**src/rtl/hazard_stall_ctrl.sv**
```systemverilog
// -----------------------------------------------------------------------------
// hazard_stall_ctrl
//
// Stall/flush controller for the 5-stage pipeline. It handles the hazards the
// forwarding unit cannot bypass:
//   - load-use hazards: the front end is frozen and bubbles are inserted into ID/EX
//   - data-memory wait states: the whole pipeline is frozen
//   - taken branches: IF/ID and ID/EX are flushed
// The priority within a cycle is memory wait > taken branch > load-use.
//
// Parameters
//   LOAD_LAT     bubbles inserted per load-use hazard (1..7)
//   MEM_TIMEOUT  wait cycles after which mem_timeout asserts (1..65535)
//
// Ports
//   clk              in   pipeline clock, rising edge
//   rst_n            in   asynchronous active-low reset
//   rs1_ID, rs2_ID   in   source registers of the instruction in ID
//   uses_rs2_ID      in   instruction in ID reads rs2
//   rd_EX            in   destination register of the instruction in EX
//   MemRead_EX       in   instruction in EX is a load
//   branch_taken_EX  in   branch/jump resolved taken in EX
//   mem_req_MEM      in   instruction in MEM accesses data memory
//   mem_ready_MEM    in   data memory completes the access this cycle
//   pc_write         out  PC update enable
//   ifid_write       out  IF/ID register enable
//   ifid_flush       out  clear IF/ID to NOP
//   idex_bubble      out  load NOP into ID/EX
//   idex_flush       out  clear ID/EX to NOP
//   back_hold        out  hold EX/MEM and MEM/WB; no register-file write
//   mem_timeout      out  sticky error: memory wait reached MEM_TIMEOUT cycles
//
// Optional feature (macro HAZARD_PERF_CNT_EN)
//   perf_clr         in   synchronous clear of both performance counters
//   stall_cycles     out  cycles with pc_write=0, saturating
//   flush_count      out  taken-branch flushes, saturating
// -----------------------------------------------------------------------------
module hazard_stall_ctrl #(
  parameter int LOAD_LAT    = 1,
  parameter int MEM_TIMEOUT = 255
) (
  input  logic        clk,
  input  logic        rst_n,
  input  logic [4:0]  rs1_ID,
  input  logic [4:0]  rs2_ID,
  input  logic        uses_rs2_ID,
  input  logic [4:0]  rd_EX,
  input  logic        MemRead_EX,
  input  logic        branch_taken_EX,
  input  logic        mem_req_MEM,
  input  logic        mem_ready_MEM,
  output logic        pc_write,
  output logic        ifid_write,
  output logic        ifid_flush,
  output logic        idex_bubble,
  output logic        idex_flush,
  output logic        back_hold,
  output logic        mem_timeout
`ifdef HAZARD_PERF_CNT_EN
  ,
  input  logic        perf_clr,
  output logic [31:0] stall_cycles,
  output logic [15:0] flush_count
`endif
);

  localparam int BW = $clog2(LOAD_LAT + 1);
  localparam int WW = $clog2(MEM_TIMEOUT + 1);

  localparam logic [BW-1:0] B_ONE  = BW'(1);
  localparam logic [BW-1:0] B_LAST = BW'(LOAD_LAT - 1);
  localparam logic [WW-1:0] W_ONE  = WW'(1);
  localparam logic [WW-1:0] W_MAX  = WW'(MEM_TIMEOUT);

  typedef enum logic [1:0] {
    ST_RUN      = 2'd0,
    ST_LU_STALL = 2'd1,
    ST_MEM_WAIT = 2'd2
  } state_t;

  // State registers
  state_t          r_state;
  state_t          r_ret_state;   // where MEM_WAIT goes back to
  logic [BW-1:0]   r_bcnt;        // bubbles already inserted for the current load
  logic [WW-1:0]   r_wcnt;        // wait cycles already spent in the current access
  logic            r_timeout;

  // Combinational decode
  logic            w_lu;
  logic            w_mw;
  state_t          w_eff_state;
  state_t          w_state_next;
  state_t          w_ret_next;
  logic [BW-1:0]   w_bcnt_next;
  logic [WW-1:0]   w_wcnt_next;
  logic            w_freeze;
  logic            w_stall;
  logic            w_flush;
  logic            w_to_hit;

  assign w_lu = MemRead_EX && (rd_EX != 5'd0) &&
                ((rd_EX == rs1_ID) || (uses_rs2_ID && (rd_EX == rs2_ID)));

  assign w_mw = mem_req_MEM && !mem_ready_MEM;

  // The cycle the memory completes, the freeze is released immediately: that
  // cycle is evaluated as if we were already back in the saved return state,
  // so a pending branch flush or a remaining load-use bubble applies at once.
  assign w_eff_state = ((r_state == ST_MEM_WAIT) && !w_mw) ? r_ret_state : r_state;

  always_comb begin
    w_state_next = r_state;
    w_ret_next   = r_ret_state;
    w_bcnt_next  = r_bcnt;
    w_wcnt_next  = r_wcnt;
    w_freeze     = 1'b0;
    w_stall      = 1'b0;
    w_flush      = 1'b0;

    case (w_eff_state)
      ST_RUN: begin
        w_state_next = ST_RUN;
        if (w_mw) begin
          w_freeze     = 1'b1;
          w_state_next = ST_MEM_WAIT;
          w_ret_next   = ST_RUN;
          w_wcnt_next  = W_ONE;
        end else if (branch_taken_EX) begin
          // The ID instruction is squashed, so a coincident load-use is moot.
          w_flush = 1'b1;
        end else if (w_lu) begin
          w_stall = 1'b1;
          if (LOAD_LAT > 1) begin
            w_state_next = ST_LU_STALL;
            w_bcnt_next  = B_ONE;
          end
        end
      end

      ST_LU_STALL: begin
        w_state_next = ST_LU_STALL;
        if (w_mw) begin
          // Bubble count is kept so the remaining bubbles follow the wait.
          w_freeze     = 1'b1;
          w_state_next = ST_MEM_WAIT;
          w_ret_next   = ST_LU_STALL;
          w_wcnt_next  = W_ONE;
        end else begin
          w_stall = 1'b1;
          if (r_bcnt >= B_LAST) begin
            w_state_next = ST_RUN;
            w_bcnt_next  = '0;
          end else begin
            w_bcnt_next  = r_bcnt + B_ONE;
          end
        end
      end

      ST_MEM_WAIT: begin
        // Only reached while the access is still pending (see w_eff_state);
        // branch and load-use requests are masked here.
        w_freeze     = 1'b1;
        w_state_next = ST_MEM_WAIT;
        w_wcnt_next  = (r_wcnt == W_MAX) ? W_MAX : (r_wcnt + W_ONE);
      end

      default: begin
        w_state_next = ST_RUN;
        w_ret_next   = ST_RUN;
      end
    endcase
  end

  // w_wcnt_next is the ordinal of the current wait cycle, so the flag rises in
  // the MEM_TIMEOUT-th frozen cycle rather than one cycle later.
  assign w_to_hit = w_freeze && (w_wcnt_next == W_MAX);

  always_ff @(posedge clk or negedge rst_n) begin
    if (!rst_n) begin
      r_state     <= ST_RUN;
      r_ret_state <= ST_RUN;
      r_bcnt      <= '0;
      r_wcnt      <= '0;
      r_timeout   <= 1'b0;
    end else begin
      r_state     <= w_state_next;
      r_ret_state <= w_ret_next;
      r_bcnt      <= w_bcnt_next;
      r_wcnt      <= w_wcnt_next;
      r_timeout   <= r_timeout | w_to_hit;
    end
  end

  // Outputs are combinational from state and inputs. They are also forced to
  // their idle values while rst_n is low, so a hazard present on the inputs
  // during reset cannot stall or flush the pipeline.
  logic w_pc_write;
  assign w_pc_write = !(w_freeze || w_stall);

  assign pc_write    = w_pc_write            || !rst_n;
  assign ifid_write  = !(w_freeze || w_stall) || !rst_n;
  assign ifid_flush  = w_flush               && rst_n;
  assign idex_flush  = w_flush               && rst_n;
  assign idex_bubble = w_stall               && rst_n;
  assign back_hold   = w_freeze              && rst_n;
  assign mem_timeout = (r_timeout || w_to_hit) && rst_n;

`ifdef HAZARD_PERF_CNT_EN
  logic [31:0] r_stall_cycles;
  logic [15:0] r_flush_count;

  always_ff @(posedge clk or negedge rst_n) begin
    if (!rst_n) begin
      r_stall_cycles <= '0;
      r_flush_count  <= '0;
    end else if (perf_clr) begin
      r_stall_cycles <= '0;
      r_flush_count  <= '0;
    end else begin
      if (!w_pc_write && (r_stall_cycles != 32'hFFFF_FFFF)) begin
        r_stall_cycles <= r_stall_cycles + 32'd1;
      end
      if (w_flush && (r_flush_count != 16'hFFFF)) begin
        r_flush_count <= r_flush_count + 16'd1;
      end
    end
  end

  assign stall_cycles = r_stall_cycles;
  assign flush_count  = r_flush_count;
`endif

endmodule

```
**config.mk**
```make
export PLATFORM = ihp-sg13g2
export DESIGN_NAME = hazard_stall_ctrl
export DESIGN_NICKNAME = d
export VERILOG_FILES = /design/src/rtl/hazard_stall_ctrl.sv
export SDC_FILE = /design/constraint.sdc
export NUM_CORES = 1
export LEC_CHECK = 0
export BUFFER_PORTS_ARGS = -buffer_cell sg13g2_buf_4
export CAP_MARGIN = 10
export CORE_AREA = 20 20 83 86
export CTS_CLUSTER_SIZE = 5
export DETAILED_ROUTE_END_ITERATION = 8
export DIE_AREA = 0 0 103 106
export HOLD_SLACK_MARGIN = 0.06
export SYNTH_ARGS = -nofsm -noshare
export SYNTH_HDL_FRONTEND = slang
export SYNTH_SLANG_ARGS = --single-unit
```
**constraint.sdc**
```tcl
create_clock -name clk -period 1.35 [get_ports clk]
set_input_delay 0.0675 -clock clk [delete_from_list [all_inputs] [get_ports clk]]
set_output_delay 0.0675 -clock clk [all_outputs]
set_load 0.1 [all_outputs]
```
==> reports/qor.yml, run 1 <==
run_status: "complete, but fails checks"
violations: "setup timing"
diodes: 0
path_cells: "nand4_1, or2_1, a221oi_1, nand4_1, o21ai_1, buf_8"
rrSetupSlack_ns: 0.15
startpoint_type: "flip-flop"
gr-total-overflow: 0
die_y_um: 106
cp_slowest_cell: "nand4_1"
crit_top_cell: "nand4_1"
crit_family: "simple AND/OR/NAND/NOR gates"
clkLatencyLatePin_ns: 0.17
yosys.cell_types.count: 27
grt_pass1_vias: 893
ctsRootBufferMaster: "buf_2"
slew_viol_final: 0
ys_warn_count: 1
path_clk_slew_ns: 0.06
min_path_type: "in2async"
p_leak_nw: 125
fill_cells: 227
mostFrequentLayoutCell: "buf_4"
htree_levels: 1
fanout_violations: 0
track_usage_pct: 4.50
dr.pass1.iters: 4
antenna_found_initial: 0
syn-cell-area_um2: 1450
avgSynthCellArea_um2: 14.6
die_w_um: 103
taps: 0
final_antenna_net_count: 0
yosysSeqAreaShare_pct: 37.3
vias_per_cell: 5.74
max_cap_violations: 0
metal2Wirelength_um: 1720
synth_top_area_share_pct: 37.3
nets: 166
wl_metal4_um: 104
numCtsBuffers: 3
slowest_delay_ns: 0.23
fin_tns_setup_ns: -0.134
rsz0062_at_grt: "yes"
setup_viol: 1
path_max_fanout: 4
ys_seq_elements: 11
area_growth_syn_to_layout_pct: 35.6
placed_area_um2: 1890
cts_tree: "built"
post-route-min-period_ns: 1.48
slew_headroom_pct: 90.8
r2r-start: "r_wcnt[3]$_DFF_PN0_"
multi_input_area_um2: 806
port_buffers: 28
ios: 29
cellPowerDensity_nw_per_um2: 415
post-route-period-util_pct: 110
crit_buf_inv: 1
fin_area_um2: 1960
synth_mux_area_share_pct: 0
initial_utilization_pct: 38.3
r2r_cells: 6
dp_cells: 137
dr_wl_metal3_um: 1420
first_iter_violations: 78
drc: 0
synth-xor-area-share_pct: 10.0
wire_per_inst_um: 22.7
yosys-top-cells-area: "dfrbpq_1 (37%), xor2_1 (9.0%), o21ai_1 (6.3%)"
vias: 821
synth_comb_area_leader: "simple AND/OR/NAND/NOR gates"
critPathArrivalTime_ns: 1.42
gp_congestion: 0.541
crit_type: "reg2out"
finClkSkew_ns: 0.00161
fmax_ghz: 0.674
tightest_slew_ns: 0.230
worst-path-stages: 6
ir_drop_uv: 7250
clkSinkCount: 11
final_cells: 143
final_cell_mix: "buf_4 (27), buf_1 (17), o21ai_1 (10)"
setup_ws_ns: -0.134
synth_cells: 99
grt_pass1_wl_um: 5430
dieArea_um2: 10900
drt_wl_total_um: 3240
r2r_end: "r_timeout$_DFF_PN0_"
yosys.area.top_type: "dfrbpq_1"
cp-end-kind: "output pin"
layout-drive-gt1-share_pct: 27.3
synth_compound_area_share_pct: 15.4
crit_end: "mem_timeout"
post-place-ws_ns: 0.0618
cts.path.max_buffers: 2
finalHoldViolCount: 0
crit_path_start: "r_wcnt[3]$_DFF_PN0_"
fp-row-count: 16
syn_nets: 121
seqCellArea_um2: 550
coreArea_um2: 3770
synthSimpleGateAreaFrac_pct: 30.2
hpwlAfterDp_um: 2700
cp.required_ns: 1.28
grt_max_degree: 9
-- through the flow --
step | total power (W) | utilization [%] | hold WS [ns]
after global placement | 0.000686 | 50.2 | 0.271
after floorplan | 0.000627 | - | 0.165
after detailed placement | 0.000691 | 50.2 | 0.272
final | 0.000814 | 52.0 | 0.0959
after CTS | 0.000816 | 52.0 | 0.0935
after global routing | 0.000856 | 52.0 | 0.0779
-- synth_stat cells --
cell	number
and2_1	4
a221oi_1	4
nor4_1	1
a22oi_1	2
inv_2	1
xnor2_1	1
and3_1	2
or4_1	1
o21ai_1	10
or2_1	1
dfrbpq_1	11
a21o_1	2
and4_1	4
nand3b_1	1
buf_8	1
xor2_1	9
nand4_1	4
nor2_1	9
nand2_1	9
nor2b_1	3
nor3_1	1
nand3_1	5
inv_1	5
a21oi_1	3
nand2b_2	1
buf_4	2
buf_1	2
-- registers in the layout, summed over array words and instances (netlist names) --
signal	flops
r_ret_state	1
r_state	1
r_timeout	1
r_wcnt	8
-- worst min path at each step --
stage | from | end | slack [ns] | depth (start not counted)
after floorplan | rst_n | r_ret_state[0]$_DFFE_PN0P_ | 0.16 | 0
after global placement | rst_n | r_state[1]$_DFF_PN0_ | 0.27 | 1
after detailed placement | rst_n | r_timeout$_DFF_PN0_ | 0.27 | 1
after CTS | rst_n | r_ret_state[0]$_DFFE_PN0P_ | 0.09 | 1
after global routing | rst_n | r_state[1]$_DFF_PN0_ | 0.08 | 1
final | rst_n | r_ret_state[0]$_DFFE_PN0P_ | 0.1 | 1
-- cell type report --
type	instances	area share, %
multi-input cells	77	41.1
flip-flops and latches	11	28.0
repair buffers	45	27.5
inverters	6	1.76
clock buffers	3	1.39
clock inverters	1	0.278
-- repair_timing --
action	in CTS	in global routing
setup buffers	2	0
gates resized for setup	7	0
pin swaps	6	0
endpoints found under the setup margin	1	1
hold buffers	0	0
hold endpoints to repair	0	0
cloned	0	0
-- where the power goes --
part,internal (W),switching [W]
registers,0.000481,0.0000198
clock network,0.0000467,0.0000698
logic,0.0000917,0.000105
-- worst register-to-register path, delay by kind of cell (launching register included) --
family          cells  stage delay (ns)
buf+inv             1             0.12
simple gates        3             0.47
compound gates      2             0.28
flops               1             0.22
-- cell families (layout without fill, tap and decap cells) --
kind of cell	Yosys count	in the layout
and+or+nand+nor	46	46
AOI/OAI and AO/OA	21	21
buffers and inverters	11	55
DFF	11	11
xor gates and xnor gates	10	10
-- metal layers --
metal   part of all wire (%)  vias up  track usage, %
Metal5                     0        -               0
Metal4                   3.2        0           0.138
Metal3                    44       24            6.98
Metal2                    53      351            11.6
Metal1                     -      446               -
Power figures use the tool's default switching activity.
==> run 2: changes to the inputs <==
--- a/config.mk
+++ b/config.mk
@@ -12,6 +12,7 @@
 export DETAILED_ROUTE_END_ITERATION = 8
 export DIE_AREA = 0 0 103 106
 export HOLD_SLACK_MARGIN = 0.06
+export RECOVER_POWER = 25
 export SYNTH_ARGS = -nofsm -noshare
 export SYNTH_HDL_FRONTEND = slang
 export SYNTH_SLANG_ARGS = --single-unit
==> run 2 against run 1 <==
Compared with the run above:
- the flow still finishes with violations (setup timing)
- maximum frequency unchanged
- final cell count unchanged
- sequential power barely moved
- utilization fell by 0.19 points
- wire length barely moved
- clock skew unchanged
- global-route usage unchanged
- critical path type unchanged
- largest cell class unchanged
- highest routed layer unchanged
==> reports/qor.yml, run 2 (synthesis gave the netlist of run 1 again) <==
setup_viol: 1
layout-drive-gt1-share_pct: 26.6
multi_input_area_um2: 806
final_antenna_net_count: 0
dieArea_um2: 10900
diodes: 0
post-route-min-period_ns: 1.48
nets: 166
largest-register: "r_wcnt"
path_max_fanout: 4
post-route-period-util_pct: 110
ir_drop_uv: 7250
p_int_w: 0.000618
track_usage_pct: 4.50
die_w_um: 103
cp-end-kind: "output pin"
hpwlAfterDp_um: 2700
power_switching_w: 0.000195
gp_congestion: 0.541
power_frac_comb_pct: 24.1
r2r_end: "r_timeout$_DFF_PN0_"
rrSetupSlack_ns: 0.15
die_y_um: 106
r2r-start: "r_wcnt[3]$_DFF_PN0_"
postCtsHoldBufs: 0
fill_cells: 228
p_sw_share_pct: 24.0
area_growth_syn_to_layout_pct: 35.1
min_path_type: "in2reg"
htree_levels: 1
seqCellArea_um2: 550
placed_area_um2: 1890
cts_tree: "built"
initial_utilization_pct: 38.3
coreArea_um2: 3770
fmax_ghz: 0.674
drt_wl_total_um: 3240
startpoint_type: "flip-flop"
antenna_found_initial: 0
metal2Wirelength_um: 1720
taps: 0
path_clk_slew_ns: 0.07
grt_pass1_vias: 893
grt_max_degree: 9
final_cells: 143
gr-total-overflow: 0
cts.path.max_buffers: 2
min_from: "mem_req_MEM"
whs_endpoint: "r_wcnt[4]$_DFF_PN0_"
cellPowerDensity_nw_per_um2: 416
fanout_violations: 0
tightest_slew_ns: 0.230
vias: 822
vias_per_cell: 5.75
grt_pass1_wl_um: 5430
first_iter_violations: 78
cp.required_ns: 1.28
final_cell_mix: "buf_4 (26), buf_1 (18), o21ai_1 (10)"
dp_cells: 137
seq_power_share_pct: 61.5
largest_reg_flops: 8
finalHoldWorstSlack_ns: 0.162
clkSinkCount: 11
finClkSkew_ns: 0.00161
numCtsBuffers: 3
port_buffers: 28
violations: "setup timing"
slew_headroom_pct: 90.8
wire_per_inst_um: 22.7
dr_wl_metal3_um: 1420
worstHoldPathCells: 4
slew_viol_final: 0
critPathArrivalTime_ns: 1.42
setup_ws_ns: -0.134
r2r_cells: 6
p_leak_nw: 125
fin_area_um2: 1950
ios: 29
rsz0062_at_grt: "yes"
fp-row-count: 16
crit_path_start: "r_wcnt[3]$_DFF_PN0_"
p_clk_share_pct: 14.3
top_layer: "Metal4"
drc: 0
wl_metal4_um: 104
crit_type: "reg2out"
finalHoldViolCount: 0
ctsRootBufferMaster: "buf_2"
dr.pass1.iters: 4
clkLatencyLatePin_ns: 0.17
run_status: "complete, but fails checks"
max_cap_violations: 0
mostFrequentLayoutCell: "buf_4"
post-place-ws_ns: 0.0618
-- run 2: changes by cell type in the layout (fill, tap and decap cells not counted) --
| cell | change |
|---|---|
| buf_4 | -1 |
| buf_1 | +1 |
-- run 2: cell type report --
class | count | area share, %
multi-input combinational | 77 | 41.2
clock buffer | 3 | 1.39
inverter | 6 | 1.76
timing repair buffer | 45 | 27.2
sequential | 11 | 28.1
clock inverter | 1 | 0.279
-- run 2: power by group through the flow --
stage	combinational [W]	sequential [W]	clock, W
after detailed placement	0.000188	0.000503	0
after global placement	0.000186	0.000500	0
after CTS	0.000198	0.000498	0.000120
after global routing	0.000217	0.000503	0.000135
after floorplan	0.000128	0.000499	0
final	0.000196	0.000501	0.000117
-- run 2: how the worst max path moves through the flow --
stage / endpoint / slack, ns / cells past startpoint
floorplan: mem_timeout / -0.37 / 6
global placement: mem_timeout / 0.06 / 6
detailed placement: mem_timeout / 0.06 / 6
CTS: mem_timeout / -0.12 / 6
global route: mem_timeout / -0.26 / 6
finish: mem_timeout / -0.13 / 6
-- run 2: worst max-delay path: stages, from the launching register on --
cell and delay (ns):
dfrbpq_2 0.22, nand4_1 0.23, or2_1 0.18, a221oi_1 0.13, nand4_1 0.18, o21ai_1 0.17
buf_8 0.15
-- run 2: per-layer routing --
layer   vias to the layer above  track usage, %
Metal1                      446               -
Metal2                      352            11.6
Metal3                       24            6.98
Metal4                        0           0.138
Metal5                        -               0
-- run 2: metrics by stage --
step	total power [W]	util [%]	setup TNS (ns)
2_1_floorplan	0.000627	-	-0.702
3_3_place_gp	0.000686	50.2	0
3_5_place_dp	0.000691	50.2	0
4_1_cts	0.000816	52.0	-0.117
5_1_grt	0.000855	51.8	-0.261
6_report	0.000813	51.8	-0.134
-- run 2: what timing repair did --
item                       in CTS  in global routing
setup endpoints to repair       1                  1
gates cloned                    0                  0
setup buffers                   2                  0
pin swaps                       6                  0
gates resized for setup         7                  0
==> run 3: changes to the inputs <==
--- a/config.mk
+++ b/config.mk
@@ -13,6 +13,7 @@
 export DIE_AREA = 0 0 103 106
 export HOLD_SLACK_MARGIN = 0.06
 export RECOVER_POWER = 25
+export SETUP_SLACK_MARGIN = 0.1
 export SYNTH_ARGS = -nofsm -noshare
 export SYNTH_HDL_FRONTEND = slang
 export SYNTH_SLANG_ARGS = --single-unit
==> run 3 against run 2 <==
Compared with the run above:
- the flow still finishes with violations (setup timing)
- final area rose by 0.37%
- sequential share of layout area fell by 0.10 points
- combinational power rose by 2%
- via count rose by 0.85%
- critical path type unchanged
- critical endpoint unchanged
- largest cell class unchanged
==> reports/qor.yml, run 3 (synthesis gave the netlist of run 1 again) <==
cp_slowest_cell: "nand4_1"
path_clk_slew_ns: 0.06
min_path_type: "in2reg"
ctsRootBufferMaster: "buf_2"
final_cell_mix: "buf_4 (26), buf_1 (19), o21ai_1 (10)"
slew_viol_final: 0
setup_viol: 1
path_cells: "nand4_1, or2_1, a221oi_1, nand4_1, o21ai_1, buf_8"
post-route-period-util_pct: 110
path_max_fanout: 4
fin_area_um2: 1960
taps: 0
hpwlAfterDp_um: 2700
layout-drive-gt1-share_pct: 26.4
port_buffers: 28
ir_drop_uv: 7250
grt_pass1_vias: 893
die_y_um: 106
postCtsHoldBufs: 0
placed_area_um2: 1890
tightest_slew_ns: 0.228
slowest_delay_ns: 0.23
htree_levels: 1
run_status: "complete, but fails checks"
slew_headroom_pct: 90.9
drt_wl_total_um: 3250
area_growth_syn_to_layout_pct: 35.6
nets: 167
max_cap_violations: 0
violations: "setup timing"
clkLatencyLatePin_ns: 0.17
fin_tns_setup_ns: -0.130
crit_type: "reg2out"
finClkSkew_ns: 0.000309
vias_per_cell: 5.76
dr.pass1.iters: 4
track_usage_pct: 4.50
post-route-min-period_ns: 1.48
finalHoldWorstSlack_ns: 0.163
wire_per_inst_um: 22.6
clkSinkCount: 11
vias: 829
fanout_violations: 0
cp-end-kind: "output pin"
crit_top_cell: "nand4_1"
numCtsBuffers: 3
first_iter_violations: 64
cts_tree: "built"
cellPowerDensity_nw_per_um2: 416
ios: 29
die_w_um: 103
fmax_ghz: 0.676
gp_congestion: 0.541
final_antenna_net_count: 0
cts.path.max_buffers: 2
grt_pass1_wl_um: 5430
largest-register: "r_wcnt"
critPathArrivalTime_ns: 1.41
finalHoldViolCount: 0
fill_cells: 229
dieArea_um2: 10900
p_leak_nw: 124
coreArea_um2: 3770
final_core_util_pct: 52.0
final_cells: 144
crit_buf_inv: 1
crit_family: "simple AND/OR/NAND/NOR gates"
dp_cells: 137
setup_ws_ns: -0.130
diodes: 0
initial_utilization_pct: 38.3
startpoint_type: "flip-flop"
drc: 0
antenna_found_initial: 0
grt_max_degree: 9
fp-row-count: 16
gr-total-overflow: 0
rsz0062_at_grt: "yes"
cp.required_ns: 1.28
mostFrequentLayoutCell: "buf_4"
largest_reg_flops: 8
run 3: cell count changes in the layout (fill, tap and decap cells not counted), sizes merged:
cell and delta:
buf +1
run 3: layer usage:
metal   share of wire (%)  track usage, %  vias to the layer above  wire length [µm]
Metal4                3.2           0.138                        0               105
Metal1                  -               -                      449                 -
Metal3                 44            6.98                       23              1420
Metal2                 53            11.6                      357              1730
Metal5                  0               0                        -                 0
run 3: layout make-up:
class	instances	area, µm²	share of cell area (%)
repair buffers	46	539	27.5
clock buffers	3	27.2	1.39
inverters	6	34.5	1.76
flip-flops and latches	11	550	28.0
clock inverters	1	5.44	0.278
multi-input cells	77	806	41.1
run 3: worst min-delay path: stages:
cell and delay [ns]:
buf_4 0.06, nand2b_2 0.05, a21oi_1 0.04, nor2_1 0.05
run 3: timing repair:
item	in CTS	in global routing
setup buffers	2	1
pin swaps	6	3
gates resized for setup	7	0
setup endpoints to repair	1	2
run 3: stage by stage:
| stage | setup slack, ns | power [W] |
|---|---|---|
| final | -0.130 | 0.000817 |
| after global routing | -0.258 | 0.000859 |
| after global placement | 0.0631 | 0.000686 |
| after CTS | -0.117 | 0.000816 |
| after floorplan | -0.370 | 0.000627 |
| after detailed placement | 0.0618 | 0.000691 |
run 3: final timing paths:
kind	from	to	slack [ns]	cells past startpoint
worst min-delay path	mem_req_MEM	r_wcnt[4]$_DFF_PN0_	0.16	4
worst max register to register	r_wcnt[3]$_DFF_PN0_	r_timeout$_DFF_PN0_	0.13	6
worst min register to register	r_ret_state[0]$_DFFE_PN0P_	r_ret_state[0]$_DFFE_PN0P_	0.29	1
worst max-delay path	r_wcnt[3]$_DFF_PN0_	mem_timeout	-0.13	6
min in group asynchronous	rst_n	r_ret_state[0]$_DFFE_PN0P_	0.18	1
max in group asynchronous	rst_n	r_wcnt[6]$_DFF_PN0_	0.95	2
run 3: power by group:
| group | internal [W] | total, W | switching (W) |
|---|---|---|---|
| Combinational | 0.0000934 | 0.000200 | 0.000107 |
| Sequential | 0.000481 | 0.000501 | 0.0000199 |
| Clock | 0.0000467 | 0.000116 | 0.0000693 |
| Total | 0.000621 | 0.000817 | 0.000196 |
